<file path="src/rtl/rv_decode_stage.sv">
// rtl/rv_decode_stage.sv - registered RV32I(+timer) decode stage with 2-entry skid buffer
//
// Decodes a raw instruction into the control bundle consumed by the ALU,
// branch unit, LSU and timer block. The bundle is registered behind a
// valid/ready handshake. A skid register makes in_ready depend only on state.
//
// Ports:
//   clk, reset              clock (rising edge), synchronous active-high reset
//   in_valid, in_ready      fetch-side handshake (in_ready = !skid_valid)
//   in_instr[31:0]          raw instruction
//   out_valid, out_ready    execute-side handshake
//   out_alu_cntrl[ALU_W]    ALU operation code (all ones = none/illegal)
//   out_mem_to_reg, out_load, out_store, out_jump, out_lui   class strobes
//   out_branch[5:0]         one-hot {bgeu,bltu,bge,blt,bne,beq}
//   out_illegal             bundle is an illegal instruction
//   out_funct3[2:0]         funct3 pass-through for LSU width select
//   timer_en[TIMER_CH]      per-channel timer enable state
//   illegal_cnt[ERR_CNT_W]  saturating count of accepted illegal instructions
module rv_decode_stage #(
  parameter int ALU_W     = 6,
  parameter int TIMER_CH  = 4,
  parameter int ERR_CNT_W = 8
) (
  input  logic                 clk,
  input  logic                 reset,
  input  logic                 in_valid,
  output logic                 in_ready,
  input  logic [31:0]          in_instr,
  output logic                 out_valid,
  input  logic                 out_ready,
  output logic [ALU_W-1:0]     out_alu_cntrl,
  output logic                 out_mem_to_reg,
  output logic                 out_load,
  output logic                 out_store,
  output logic                 out_jump,
  output logic                 out_lui,
  output logic [5:0]           out_branch,
  output logic                 out_illegal,
  output logic [2:0]           out_funct3,
  output logic [TIMER_CH-1:0]  timer_en,
  output logic [ERR_CNT_W-1:0] illegal_cnt
);

  // Bundle layout: {alu, mem_to_reg, load, store, jump, lui, branch[5:0], illegal, funct3[2:0]}
  localparam int BW = ALU_W + 15;
  localparam logic [BW-1:0] RST_BUNDLE = {{ALU_W{1'b1}}, 15'b0};
  localparam logic [6:0] TIMER_CH_7 = 7'(TIMER_CH);

  logic [6:0] opcode;
  logic [2:0] funct3;
  logic [6:0] funct7;
  assign opcode = in_instr[6:0];
  assign funct3 = in_instr[14:12];
  assign funct7 = in_instr[31:25];

  // Register and immediate fields are not needed for control decode.
  logic unused_instr_bits;
  assign unused_instr_bits = ^{in_instr[24:15], in_instr[11:7]};

  logic [5:0] code;
  logic       ill, mtr, ld, st, jmp, lui, tset, tclr;
  logic [5:0] br;

  always_comb begin
    code = 6'h3F;
    ill  = 1'b0;
    mtr  = 1'b0;
    ld   = 1'b0;
    st   = 1'b0;
    jmp  = 1'b0;
    lui  = 1'b0;
    br   = 6'b0;
    tset = 1'b0;
    tclr = 1'b0;
    case (opcode)
      7'b0110011: begin
        if (funct7 == 7'b0000000) begin
          case (funct3)
            3'b000:  code = 6'd0;
            3'b001:  code = 6'd2;
            3'b010:  code = 6'd3;
            3'b011:  code = 6'd4;
            3'b100:  code = 6'd5;
            3'b101:  code = 6'd6;
            3'b110:  code = 6'd8;
            default: code = 6'd9;
          endcase
        end else if (funct7 == 7'b0100000 && funct3 == 3'b000) begin
          code = 6'd1;
        end else if (funct7 == 7'b0100000 && funct3 == 3'b101) begin
          code = 6'd7;
        end else begin
          ill = 1'b1;
        end
      end
      7'b0010011: begin
        case (funct3)
          3'b000: code = 6'd10;
          3'b001: if (funct7 == 7'b0000000) code = 6'd11; else ill = 1'b1;
          3'b010: code = 6'd12;
          3'b011: code = 6'd13;
          3'b100: code = 6'd14;
          3'b101: begin
            // SRAI shares the R-type SRA code
            if (funct7 == 7'b0000000)      code = 6'd15;
            else if (funct7 == 7'b0100000) code = 6'd7;
            else                           ill  = 1'b1;
          end
          3'b110:  code = 6'd16;
          default: code = 6'd17;
        endcase
      end
      7'b0000011: begin
        ld  = 1'b1;
        mtr = 1'b1;
        case (funct3)
          3'b000:  code = 6'd18;
          3'b001:  code = 6'd19;
          3'b010:  code = 6'd20;
          3'b100:  code = 6'd21;
          3'b101:  code = 6'd22;
          default: ill  = 1'b1;
        endcase
      end
      7'b0100011: begin
        st = 1'b1;
        case (funct3)
          3'b000:  code = 6'd23;
          3'b001:  code = 6'd24;
          3'b010:  code = 6'd25;
          default: ill  = 1'b1;
        endcase
      end
      7'b1100011: begin
        case (funct3)
          3'b000:  begin code = 6'd26; br = 6'b000001; end
          3'b001:  begin code = 6'd27; br = 6'b000010; end
          3'b100:  begin code = 6'd28; br = 6'b000100; end
          3'b101:  begin code = 6'd29; br = 6'b001000; end
          3'b110:  begin code = 6'd30; br = 6'b010000; end
          3'b111:  begin code = 6'd31; br = 6'b100000; end
          default: ill = 1'b1;
        endcase
      end
      7'b1101111: begin
        code = 6'd32;
        jmp  = 1'b1;
      end
      7'b1100111: begin
        if (funct3 == 3'b000) begin
          code = 6'd38;
          jmp  = 1'b1;
        end else begin
          ill = 1'b1;
        end
      end
      7'b0110111: begin
        code = 6'd37;
        lui  = 1'b1;
      end
      7'b0100101: begin
        // funct7 carries the channel index for enable/disable
        case (funct3)
          3'b000:  if (funct7 < TIMER_CH_7) tset = 1'b1; else ill = 1'b1;
          3'b111:  if (funct7 < TIMER_CH_7) tclr = 1'b1; else ill = 1'b1;
          3'b001:  code = 6'd33;
          3'b010:  code = 6'd34;
          3'b100:  code = 6'd35;
          3'b101:  code = 6'd36;
          default: ill  = 1'b1;
        endcase
      end
      default: ill = 1'b1;
    endcase
    if (ill) begin
      code = 6'h3F;
      mtr  = 1'b0;
      ld   = 1'b0;
      st   = 1'b0;
      jmp  = 1'b0;
      lui  = 1'b0;
      br   = 6'b0;
    end
  end

  // Code 63 is the "none" marker and widens to all ones for any ALU_W.
  logic [ALU_W-1:0] dec_alu;
  assign dec_alu = (code == 6'h3F) ? {ALU_W{1'b1}} : ALU_W'(code);

  logic [BW-1:0] dec_bundle;
  assign dec_bundle = {dec_alu, mtr, ld, st, jmp, lui, br, ill, funct3};

  logic [BW-1:0] out_q, skid_q;
  logic          skid_valid;
  logic          accept, load_out;

  assign in_ready = !skid_valid;
  assign accept   = in_valid && in_ready;
  assign load_out = !out_valid || out_ready;

  always_ff @(posedge clk) begin
    if (reset) begin
      out_valid  <= 1'b0;
      out_q      <= RST_BUNDLE;
      skid_valid <= 1'b0;
      skid_q     <= RST_BUNDLE;
    end else if (load_out) begin
      // in_ready is low while the skid is full, so accept cannot coincide with a skid drain
      if (skid_valid) begin
        out_q      <= skid_q;
        out_valid  <= 1'b1;
        skid_valid <= 1'b0;
      end else if (accept) begin
        out_q     <= dec_bundle;
        out_valid <= 1'b1;
      end else begin
        out_valid <= 1'b0;
      end
    end else if (accept) begin
      skid_q     <= dec_bundle;
      skid_valid <= 1'b1;
    end
  end

  assign {out_alu_cntrl, out_mem_to_reg, out_load, out_store, out_jump, out_lui,
          out_branch, out_illegal, out_funct3} = out_q;

  // Side effects take place at acceptance, regardless of downstream stall.
  always_ff @(posedge clk) begin
    if (reset) begin
      timer_en    <= '0;
      illegal_cnt <= '0;
    end else if (accept) begin
      for (int i = 0; i < TIMER_CH; i++) begin
        if (funct7 == 7'(i)) begin
          if (tset) timer_en[i] <= 1'b1;
          if (tclr) timer_en[i] <= 1'b0;
        end
      end
      if (ill && illegal_cnt != {ERR_CNT_W{1'b1}})
        illegal_cnt <= illegal_cnt + ERR_CNT_W'(1);
    end
  end

endmodule

</file>
<file path="config.mk">
export PLATFORM = ihp-sg13g2
export DESIGN_NAME = rv_decode_stage
export DESIGN_NICKNAME = d
export VERILOG_FILES = /design/src/rtl/rv_decode_stage.sv
export SDC_FILE = /design/constraint.sdc
export NUM_CORES = 1
export LEC_CHECK = 0
export BUFFER_PORTS_ARGS = -buffer_cell sg13g2_buf_2
export CORE_MARGIN = 25
export CORE_UTILIZATION = 61
export CTS_BUF_LIST = sg13g2_buf_16
export CTS_CLUSTER_SIZE = 5
export DETAILED_ROUTE_END_ITERATION = 12
export HOLD_SLACK_MARGIN = 0.08
export PLACE_DENSITY = 0.83
export SLEW_MARGIN = 30
export SYNTH_ARGS = -nofsm -noshare
export SYNTH_HDL_FRONTEND = slang
export SYNTH_SLANG_ARGS = --single-unit
export TNS_END_PERCENT = 30
</file>
<file path="constraint.sdc">
create_clock -name clk -period 2.4 [get_ports clk]
set_input_delay 0.36 -clock clk [delete_from_list [all_inputs] [get_ports clk]]
set_output_delay 0.36 -clock clk [all_outputs]
set_load 0.02 [all_outputs]
</file>
# Yosys cells after proc, flatten, opt, wreduce, memory -nomap -nowiden

Cells that the tools add are included.

Register bits: 56
Word-level logic and storage cells: 112
Input port bits: 36
Output and inout bits: 35

Mux-type cells: 53
$lt $le $gt $ge: 1
Bitwise operators: 1
Reduce and logical (&&, ||, !) cells: 25
$add $sub $neg: 1
Equal/unequal tests: 22

Operator list:

| cell                | number |
|---|---|
| $pmux 6 s6          | 2 |
| $mux 6              | 10 |
| $pmux 6 s9          | 1 |
| $mux 21             | 2 |
| $pmux 6 s7          | 1 |
| $eq 7x6->1 const B  | 5 |
| $pmux 6 s5          | 1 |
| $mux 1              | 28 |
| $pmux 4 s7          | 1 |
| $eq 7x2->1 const B  | 3 |
| $eq 7x7->1 const B  | 3 |
| $pmux 5 s4          | 1 |
| $pmux 6 s3          | 1 |
| $eq 3x3->1 const B  | 4 |
| $reduce_and 3->1    | 4 |
| $add 8x1->8 const B | 1 |
| $ne 8x8->1 const B  | 1 |
| $pmux 1 s8          | 1 |
| $eq 7x1->1 const B  | 1 |
| $eq 7x5->1 const B  | 1 |
| $logic_not 7->1     | 1 |
| $lt 7x3->1 const B  | 1 |
| $eq 3x2->1 const B  | 2 |
| $eq 6x6->1 const B  | 1 |
| other kinds (15)    | 26 |

# Logic depth before layout (Yosys ltp)

Gate-level depths: netlist of run 1.

Depth after elaboration: 11
Mapped depth: 11
Mapped depth without buffers: 7

# Least setup slack after synthesis of run 1

No wires, ideal clock.

Kind: input -> register
Start point: in in_instr[6]
End point: reg illegal_cnt[4]
Data required time: 2.278 ns
Arrival: 1.516 ns
Stages on the path: 10
Setup slack: 0.762 ns
Path buffers: 3
Library setup time: 0.122 ns
Cell sequence: buf_8 > nand3b_1 > or4_1 > buf_4 > a21o_1 > nand4_1 > o21ai_1 > buf_4 > nor4_2 > mux2_1

Cells in the longest elaborated chain, start to end: 5
Elaborated cells between the ends (all ways): 13
Classes of those cells: 9 x eq/ne; 1 x mux; 3 x reduce/logical

Ends and longest elaborated chain:

| item                                     | line | text |
|---|---|---|
| start: declaration                       | 28   | `input logic [31:0] in_instr,` |
| $eq 7x6->1 or $eq 7x7->1 (tied branches) | 75   | `case (opcode)` |
| $reduce_or 2->1 (no source line)         | n/a  |  |
| $pmux 1 s8 *                             | 75   |  |
| $logic_and 1x1->1 *                      | 240  | `if (ill && illegal_cnt != {ERR_CNT_W{1'b1}})` |
| $reduce_and 2->1 (no source line) *      | n/a  |  |
| end signal: assignment                   | 241  | `illegal_cnt <= illegal_cnt + ERR_CNT_W'(1);` |
| end: declaration                         | 41   | `output logic [ERR_CNT_W-1:0] illegal_cnt` |

Mark *: on every way between the ends. The rest lies on a longest branch, timed or not.
A chain may end at the register's enable or synchronous reset.

# Worst setup path in the final report of run 1

Start point: in in_instr[31]
End point: reg illegal_cnt[2]

Cells in the longest elaborated chain, start to end: 8
Elaborated cells between the ends (all ways): 17
Classes of those cells: 1 x order compare; 1 x eq/ne; 10 x mux; 5 x reduce/logical

Ends and longest elaborated chain:

| item                                                               | line |
|---|---|
| parallel branches: the longest is 5 deep, another holds $lt 7x3->1 | n/a |
| $pmux 1 s8 *                                                       | 75 |
| $logic_and 1x1->1 *                                                | 240 |
| $reduce_and 2->1 (no source line) *                                | n/a |

Mark *: on every way between the ends.

==> flow_metrics.tcl, run 1 <==
set metrics [dict create \
    hold_buffers 0 \
    viasPerCell 6.204 \
    layout-drive-gt1-share_pct 12.46 \
    max_cap_viol_count 0 \
    postCtsSetupBuffers 0 \
    fill_cells 477 \
    cp-start-kind "input port" \
    nets 614 \
    die-area_mm2 0.02318 \
    synthMuxAreaShare_pct 2.561 \
    pre_cts_slack_ps 437.3 \
    fp.dieW_um 152.2 \
    clock_latency_ps 160 \
    layout_commonest_cell "nor2_1" \
    critPathRequiredTime_ps 2440 \
    r2r-end "skid_q[9]$_SDFFE_PP0P_" \
    synth-seq-cells 54 \
    pin_count 71 \
    cts_buffer_depth 2 \
    setup.worst_path.end_class "register" \
    hpwl_um 10730 \
    crit_chain "buf_2 > or4_1 > nor4_1 > or3_1 > nand4_1 > o21ai_1 > nor3_1 > mux2_1" \
    seq_area_mm2 0.002645 \
    vias 3586 \
    num_rows 26 \
    drv_fanout 0 \
    drc 0 \
    reg2regPathDepth 7 \
    slowest_delay_ps 350 \
    setup_viol 0 \
    num_tap_cells 0 \
    cp_max_fo 6 \
    worstPathArrival_ps 1850 \
    synth_cell_types 34 \
    detail_route.iter0.violations 297 \
    cts_sinks 54 \
    die_y_um 152.2 \
    cts_tree "built" \
    postSynthCellCount 458 \
    wl_per_cell_um 23.22 \
    cp_slowest_cell "o21ai_1" \
    synth-compound-area-share_pct 15.54 \
    finalMaxSlewViolations 0 \
    routed_wl_um 13420 \
    track_usage_pct 7.885 \
    synthXorXnorAreaFrac_pct 0.4553 \
    status "complete, no violations" \
    yosys.area.top_type "dfrbpq_1" \
    rr_startpoint "skid_valid$_SDFFE_PP0P_" \
    setup-tns-final_ps 0 \
    synth_warnings 1 \
    synthTopCellsByArea "dfrbpq_1, nor2_1, a21oi_1, o21ai_1, nand2_1" \
    antenna_found_initial 0 \
    area_delta_synth_final_pct 19.38 \
    rsz0062_at_grt "false" \
    peakVddDrop_mv 9.016 \
    final.setup_skew_ps 3.071 \
    leakage_nw 188.5 \
    finalCriticalPeriod_ps 1808 \
    htree_levels 3 \
    synth_comb_area_leader "simple AND/OR/NAND/NOR gates" \
    r2r_slack_ps 820 \
    firstDrtPassIters 5 \
    synth_top_area_share_pct 41.49 \
    synth.cell_area_mm2 0.006376 \
    root_buffer "buf_16" \
    powerDensity_mw_per_mm2 292.1 \
    final_cell_mix "nor2_1, buf_2, dfrbpq_1, tiehi, a21oi_1" \
    grt-ovfl-total 0 \
    clkTransAtPathRegs_ps 20 \
    ant_nets 0 \
    globalplace.congestion 0.5366 \
    final_hold_viol_count 0 \
    relSlewSlack_pct 78.80 \
    start_util_pct 63.75 \
    synth.yosys.seq_area_share_pct 41.49 \
    cts-resized-gates 0 \
    cts_buffers 9 \
    grt_pass1_wl_um 21700 \
    synthSimpleGateAreaFrac_pct 32.44 \
    hp-class "reg2reg" \
    multi_input_area_mm2 0.003251 \
    grt_max_degree 9 \
    grt_pass1_vias 3494 \
    hold_path_end "skid_q[8]$_SDFFE_PP0P_" \
    tightest_slew_ps 531.5 \
    min_from "skid_q[8]$_SDFFE_PP0P_" \
    n_antenna_cell 0 \
    io_buffers 55 \
    path_class "in2reg" \
    whs_path_depth 2 \
    postSynthAreaPerCell_um2 13.92 \
    coreArea_mm2 0.01000 \
    max_freq_mhz 553.0 \
    fin_ws_ps 591.5 \
    min_period_over_period_pct 75.35 \
]
-- sequential cells by signal, indices dropped and copies added, names as in the netlist --
name,flops
skid_q,20
out_q,20
timer_en,4
out_valid,1
illegal_cnt,8
skid_valid,1
-- critical path: cells and delay by family --
kind                   cells  cell delay (ps)
buffers and inverters      1               60
AO/OA/AOI/OAI              1              350
AND/OR/NAND/NOR            5              920
multiplexers               1              160
-- cell type report --
cell class                 count  area share [%]
tie                           54           5.149
sequential                    54           34.76
clock buffer                   9           5.364
clock inverter                 2          0.1430
inverter                      16           1.192
multi-input combinational    345           42.72
timing repair buffer          98           10.68
-- cells in the mapped netlist (all sizes together) --
library cell	number
nor4	14
nand3	12
nand4	15
and3	1
a21oi	49
a22oi	3
and2	8
a21o	5
or4	5
xor2	1
xnor2	1
nor3	25
nand3b	4
buf	42
mux2	9
inv	16
nor2	65
nor2b	10
or3	4
nand2b	10
or2	6
a221oi	6
dfrbpq	54
o21ai	40
and4	4
tiehi	1
nand2	48
-- power breakdown --
group	total [mW]	switching [mW]	internal (mW)
Sequential	1.23	0.00882	1.22
Clock	0.807	0.259	0.547
Combinational	0.184	0.123	0.0614
Total	2.22	0.390	1.83
-- metrics by stage --
stage	power (mW)	cells	util (%)	instance area, um^2	hold WS [ps]
3_5_place_dp	1.422	567	71.92	7192	290.5
5_1_grt	2.290	578	76.11	7611	312.4
4_1_cts	2.232	578	76.11	7611	297.8
2_1_floorplan	1.365	511	-	6760	273.3
3_3_place_gp	1.417	567	71.92	7192	283.5
6_report	2.224	578	76.11	7611	297.3
-- worst max path at each step --
stage	from	endpoint	slack [ps]	cells past startpoint
final	in_instr[31]	illegal_cnt[2]$_SDFFE_PP0P_	590	8
after global routing	in_instr[5]	illegal_cnt[1]$_SDFFE_PP0P_	420	8
after CTS	in_instr[31]	illegal_cnt[2]$_SDFFE_PP0P_	600	8
after detailed placement	in_instr[31]	illegal_cnt[2]$_SDFFE_PP0P_	440	8
after global placement	in_instr[31]	illegal_cnt[3]$_SDFFE_PP0P_	470	8
after floorplan	in_instr[6]	illegal_cnt[4]$_SDFFE_PP0P_	760	10
-- cells by family (layout without fill, tap and decap cells) --
group	count (synthesis)	count (layout)
AOI/OAI and AO/OA	103	103
and+or+nand+nor	231	231
buffers and inverters	58	125
muxes	9	9
DFF	54	54
other	1	54
xor gates and xnor gates	2	2
-- layer usage --
layer,vias to the layer above,global-route usage [%],wire (um)
Metal1,1818,-,-
Metal2,1611,20.17,6709
Metal3,155,12.19,6021
Metal4,2,0.09649,691
Metal5,-,0,1
No activity file was read; power rests on OpenSTA's default activity.
==> run 2: changes to the inputs <==
--- a/config.mk
+++ b/config.mk
@@ -5,14 +5,15 @@
 export SDC_FILE = /design/constraint.sdc
 export NUM_CORES = 1
 export LEC_CHECK = 0
+export ABC_AREA = 1
 export BUFFER_PORTS_ARGS = -buffer_cell sg13g2_buf_2
 export CORE_MARGIN = 25
-export CORE_UTILIZATION = 61
+export CORE_UTILIZATION = 56
 export CTS_BUF_LIST = sg13g2_buf_16
 export CTS_CLUSTER_SIZE = 5
 export DETAILED_ROUTE_END_ITERATION = 12
 export HOLD_SLACK_MARGIN = 0.08
-export PLACE_DENSITY = 0.83
+export PLACE_DENSITY = 0.78
 export SLEW_MARGIN = 30
 export SYNTH_ARGS = -nofsm -noshare
 export SYNTH_HDL_FRONTEND = slang
==> constraint.sdc (replaced) <==
create_clock -name clk -period 1.8 [get_ports clk]
set_input_delay 0.27 -clock clk [delete_from_list [all_inputs] [get_ports clk]]
set_output_delay 0.27 -clock clk [all_outputs]
set_load 0.02 [all_outputs]
==> run 2 against run 1 <==
- area after synthesis down 7.4%
- die area up 0.61%
- total power up 34%
- final cell count down 1.6%
- setup slack worse by 260 ps
- count of clock-buffer cells in the layout unchanged
- highest routed layer unchanged
==> flow_metrics.tcl, run 2 <==
set metrics [dict create \
    status "complete, no violations" \
    synth-compound-area-share_pct 20.95 \
    grt_pass1_vias 3178 \
    grt_max_degree 9 \
    setup.worst_path.end_class "register" \
    synthMuxAreaShare_pct 0 \
    relSlewSlack_pct 87.58 \
    coreArea_mm2 0.01005 \
    die-area_mm2 0.02332 \
    viasPerCell 5.619 \
    finalMaxSlewViolations 0 \
    path_class "reg2reg" \
    synth-seq-cells 54 \
    drv_fanout 0 \
    ant_nets 0 \
    min_period_over_period_pct 81.44 \
    design_area_mm2 0.007254 \
    final_cell_count_no_fill 569 \
    max_freq_mhz 682.1 \
    vias 3197 \
    setup-tns-final_ps 0 \
    die_y_um 152.7 \
    synth_top_area_share_pct 44.79 \
    cts-resized-gates 0 \
    hold_path_end "timer_en[2]$_SDFFE_PP0P_" \
    postSynthCellCount 443 \
    track_usage_pct 6.987 \
    tightest_slew_ps 311.3 \
    root_buffer "buf_16" \
    layout-drive-gt1-share_pct 17.40 \
    postCtsSetupBuffers 0 \
    cp-start-kind "register" \
    cts_buffers 9 \
    routed_wl_um 11670 \
    top_regs "out_q x20, skid_q x20, illegal_cnt x8" \
    wl_per_cell_um 20.51 \
    clock_latency_ps 160 \
    cts_buffer_depth 2 \
    hpwl_um 9570 \
    setup_viol 0 \
    postSynthAreaPerCell_um2 13.33 \
    start_util_pct 58.78 \
    area_delta_synth_final_pct 22.83 \
    cp_max_fo 8 \
    synthFlopType "dfrbpq_1" \
    max_cap_viol_count 0 \
    synth.cell_area_mm2 0.005906 \
    synth_comb_area_leader "simple AND/OR/NAND/NOR gates" \
    r2r-end "illegal_cnt[3]$_SDFFE_PP0P_" \
    pin_count 71 \
    nets 605 \
    rr_startpoint "illegal_cnt[0]$_SDFFE_PP0P_" \
    synth_cell_types 26 \
    reg2regPathDepth 11 \
    antenna_found_initial 0 \
    final_cell_mix "a21oi_1, buf_2, inv_1, dfrbpq_1, tiehi" \
    rsz0062_at_grt "false" \
    dp_cells 558 \
    place_area_mm2 0.006835 \
    grt_pass1_wl_um 19200 \
    globalplace.congestion 0.5101 \
    yosys-top-cells-count "a21oi_1, dfrbpq_1, inv_1" \
    final.setup_skew_ps 2.023 \
    final_hold_viol_count 0 \
    synthTopCellsByArea "dfrbpq_1, a21oi_1, o21ai_1, nand2_1, nor2_1" \
    synth_warnings 1 \
    powerDensity_mw_per_mm2 409.8 \
    htree_levels 3 \
    hold_buffers 0 \
    fp.dieW_um 152.7 \
    fill_cells 482 \
    leakage_nw 215.7 \
    grt-ovfl-total 0 \
    cts_tree "built" \
    r2r_slack_ps 330 \
    num_tap_cells 0 \
    worstPathArrival_ps 1510 \
    peakVddDrop_mv 8.274 \
    cts_sinks 54 \
    drc 0 \
    layout_commonest_cell "a21oi_1" \
    synthSimpleGateAreaFrac_pct 25.25 \
    n_antenna_cell 0 \
    whs_path_depth 2 \
    io_buffers 55 \
    synth.yosys.seq_area_share_pct 44.79 \
    finalPower_mw 2.972 \
    synthXorXnorAreaFrac_pct 0.7373 \
    finalCriticalPeriod_ps 1466 \
    firstDrtPassIters 4 \
    yosysMostFrequentCell "a21oi_1" \
    critPathRequiredTime_ps 1840 \
    detail_route.iter0.violations 205 \
    yosys.area.top_type "dfrbpq_1" \
    hp-class "reg2reg" \
    min_from "timer_en[2]$_SDFFE_PP0P_" \
    num_rows 26 \
    clkTransAtPathRegs_ps 20 \
]
run 2: cell count changes after synthesis, sizes merged, moves of 9 or more:
| cell | before | now |
|---|---|---|
| inv | 16 | 58 |
| a21oi | 49 | 83 |
| buf | 42 | 18 |
| nor3 | 25 | 12 |
| nand4 | 15 | 3 |
| nand2 | 48 | 59 |
| nor2 | 65 | 54 |
| nor4 | 14 | 3 |
| o21ai | 40 | 51 |
| mux2 | 9 | 0 |
| nand3 | 12 | 21 |
run 2: kinds of logic (layout without fill, tap and decap cells):
group / count (synthesis) / count (layout)
AO/OA/AOI/OAI: 134 / 134
XOR/XNOR: 3 / 3
buffers and inverters: 76 / 149
flip-flops: 54 / 54
other: 1 / 54
AND/OR/NAND/NOR: 175 / 175
run 2: cell type report:
class	count	area (um^2)	share of cell area (%)
Tie cell	54	391.9	5.403
Timing Repair Buffer	80	691.3	9.530
Multi-Input combinational cell	312	2772	38.22
Clock inverter	2	10.89	0.1501
Inverter	58	333.9	4.602
Sequential cell	54	2645	36.47
Clock buffer	9	408.2	5.628
run 2: stage by stage:
stage,utilization (%),worst slack (ps),hold WS (ps)
global route,72.19,143.7,295.0
CTS,72.19,317.6,286.3
global placement,68.02,196.6,275.6
finish,72.19,334.0,283.4
detailed placement,68.02,168.5,278.2
floorplan,-,437.3,279.1
run 2: report_power, final:
part           total (mW)  internal [mW]  switching, mW
combinational       0.235         0.0780          0.157
sequential           1.68           1.66         0.0179
clock                1.06          0.730          0.332
run 2: worst max-delay path: stages (launching register included):
cell and delay, ps:
dfrbpq_1 220, nand2_1 110, nor2b_1 140, nand2_1 120, nor2b_1 140, nand2_1 110
nor2b_1 100, a21oi_1 90, nand2_2 120, inv_4 70, a21oi_2 70, nor2_1 40
run 2: how the worst max path moves through the flow:
stage                           startpoint                     endpoint  slack [ps]
2_1_floorplan                 in_instr[27]  illegal_cnt[0]$_SDFFE_PP0P_         440
3_3_place_gp                   in_instr[1]  illegal_cnt[5]$_SDFFE_PP0P_         200
3_5_place_dp                  in_instr[27]  illegal_cnt[6]$_SDFFE_PP0P_         170
4_1_cts        illegal_cnt[0]$_SDFFE_PP0P_  illegal_cnt[3]$_SDFFE_PP0P_         320
5_1_grt        illegal_cnt[0]$_SDFFE_PP0P_  illegal_cnt[3]$_SDFFE_PP0P_         140
6_report       illegal_cnt[0]$_SDFFE_PP0P_  illegal_cnt[3]$_SDFFE_PP0P_         330
run 2: layer usage:
metal,vias up,GRT usage [%],wire length [um]
Metal4,2,0,457
Metal2,1400,18.13,6161
Metal5,-,0,4
Metal3,98,10.68,5046
Metal1,1697,-,-
==> run 3: changes to the inputs <==
==> constraint.sdc (replaced) <==
create_clock -name clk -period 1.45 [get_ports clk]
set_input_delay 0.2175 -clock clk [delete_from_list [all_inputs] [get_ports clk]]
set_output_delay 0.2175 -clock clk [all_outputs]
set_load 0.02 [all_outputs]
==> run 3 against run 2 <==
- core utilization rose by 4.1 points
- register-to-register slack got worse by 220 ps
- critical path depth rose by 2
- first-iteration DRC count rose by 51%
- wire length rose by 8.4%
- largest power group unchanged
- highest routed layer is now Metal4
==> flow_metrics.tcl, run 3 (synthesis gave the netlist of run 2 again) <==
set metrics [dict create \
    status "complete, no violations" \
    finalPower_mw 3.715 \
    tightest_slew_ps 247.9 \
    whs_ps 261.7 \
    grt_pass1_wl_um 20260 \
    power.internal_mw 3.073 \
    grt_pass1_vias 3315 \
    drv_fanout 0 \
    cts_tree "built" \
    track_usage_pct 7.426 \
    layout-drive-gt1-share_pct 17.07 \
    setup_viol 0 \
    detail_route.iter0.violations 309 \
    clkTransAtPathRegs_ps 20 \
    setup-tns-final_ps 0 \
    power.share.combinational_pct 8.5 \
    globalplace.congestion 0.5124 \
    finalMaxSlewViolations 0 \
    rsz0062_at_grt "true" \
    drc 0 \
    firstDrtPassIters 4 \
    design_area_mm2 0.007668 \
    relSlewSlack_pct 90.12 \
    layout_commonest_cell "a21oi_1" \
    p_clk_share_pct 35.5 \
    min_period_over_period_pct 94.23 \
    start_util_pct 58.78 \
    powerDensity_mw_per_mm2 484.5 \
    critPathRequiredTime_ps 1490 \
    final.setup_skew_ps 1.995 \
    fp.dieW_um 152.7 \
    wl_per_cell_um 20.37 \
    root_buffer "buf_16" \
    setup.worst_path.end_class "register" \
    max_cap_viol_count 0 \
    final_cell_mix "a21oi_1, buf_1, buf_2" \
    hp-class "in2reg" \
    n_antenna_cell 0 \
    htree_levels 3 \
    pin_count 71 \
    routed_wl_um 12650 \
    area_delta_synth_final_pct 29.83 \
    cp-start-kind "input port" \
    cts_sinks 54 \
    p_switching_uw 641.5 \
    path_class "in2reg" \
    finalCriticalPeriod_ps 1366 \
    leakage_nw 193.8 \
    viasPerCell 5.422 \
    worstPathArrival_ps 1410 \
    num_rows 26 \
    grt-ovfl-total 0 \
    peakVddDrop_mv 5.992 \
    antenna_found_initial 0 \
    die-area_mm2 0.02332 \
    final_hold_viol_count 0 \
    place_area_mm2 0.007207 \
    hold_buffers 0 \
    num_tap_cells 0 \
    cts_buffers 9 \
    cp_max_fo 8 \
    grt_max_degree 9 \
    coreArea_mm2 0.01005 \
    pwr-share-seq_pct 56.0 \
    p_sw_share_pct 17.27 \
    nets 657 \
    hpwl_um 10380 \
    clock_latency_ps 160 \
    cts_buffer_depth 2 \
    max_freq_mhz 731.9 \
    vias 3367 \
    io_buffers 55 \
    top_regs "out_q x20, skid_q x20, illegal_cnt x8" \
    ant_nets 0 \
    die_y_um 152.7 \
]
==> run 3: cell types whose count changed in the layout (fill, tap and decap cells not counted), moves of 2 or more <==
cell | before | now
nand2_2 | 8 | 11
nor2b_1 | 8 | 6
nand2_1 | 51 | 48
nor2b_2 | 1 | 3
buf_1 | 22 | 74
==> run 3: critical path, stage by stage <==
cell	delay (ps)
buf_2	80
inv_2	70
nand2_1	110
nand2_1	70
nand2_1	50
nand2_1	90
nor2_1	60
nor2b_1	100
nand3_1	170
nand2_2	160
buf_1	100
o21ai_1	60
nor2_1	60
==> run 3: worst paths after layout <==
check                            from                           to  slack (ps)  cells past startpoint
max                      in_instr[12]  illegal_cnt[2]$_SDFFE_PP0P_          80                     13
min                             reset      skid_q[17]$_SDFFE_PP1P_         260                      3
max reg2reg    out_valid$_SDFFE_PP0P_       skid_q[9]$_SDFFE_PP0P_         110                      9
min reg2reg  timer_en[3]$_SDFFE_PP0P_     timer_en[3]$_SDFFE_PP0P_         290                      2
==> run 3: cell type report <==
| type | instances | area (um^2) |
|---|---|---|
| tie | 54 | 391.9 |
| clock buffer | 9 | 408.2 |
| fill | 457 | 2380 |
| sequential | 54 | 2645 |
| multi-input combinational | 312 | 2800 |
| timing repair buffer | 132 | 1078 |
| inverter | 58 | 333.9 |
| clock inverter | 2 | 10.89 |
==> run 3: timing repair <==
action                     CTS  global route
setup buffers                0             2
gates resized for setup      0             7
setup endpoints to repair    0             7
hold endpoints to repair     0             0
==> run 3: power groups by stage <==
stage	combinational [mW]	clock, mW	sequential [mW]
after floorplan	0.163	0	2.11
after global placement	0.299	0	2.09
after detailed placement	0.309	0	2.09
after CTS	0.311	1.34	2.08
after global routing	0.356	1.39	2.08
final	0.318	1.32	2.08
==> run 3: per-layer routing <==
| layer | routed length (um) | global-route usage, % | share of wire, % | vias up |
|---|---|---|---|---|
| Metal4 | 338 | 0.07729 | 2.7 | 0 |
| Metal5 | 0 | 0 | 0 | - |
| Metal2 | 7016 | 19.42 | 55 | 1492 |
| Metal1 | - | - | - | 1802 |
| Metal3 | 5294 | 11.17 | 42 | 73 |
==> run 3: through the flow <==
step / instances / utilization [%] / setup WS (ps)
CTS: 619 / 75.89 / 28.34
global placement: 606 / 71.58 / 8.635
global route: 621 / 76.31 / -34.13
finish: 621 / 76.31 / 83.66
detailed placement: 608 / 71.72 / -40.74
floorplan: 496 / - / 121.7
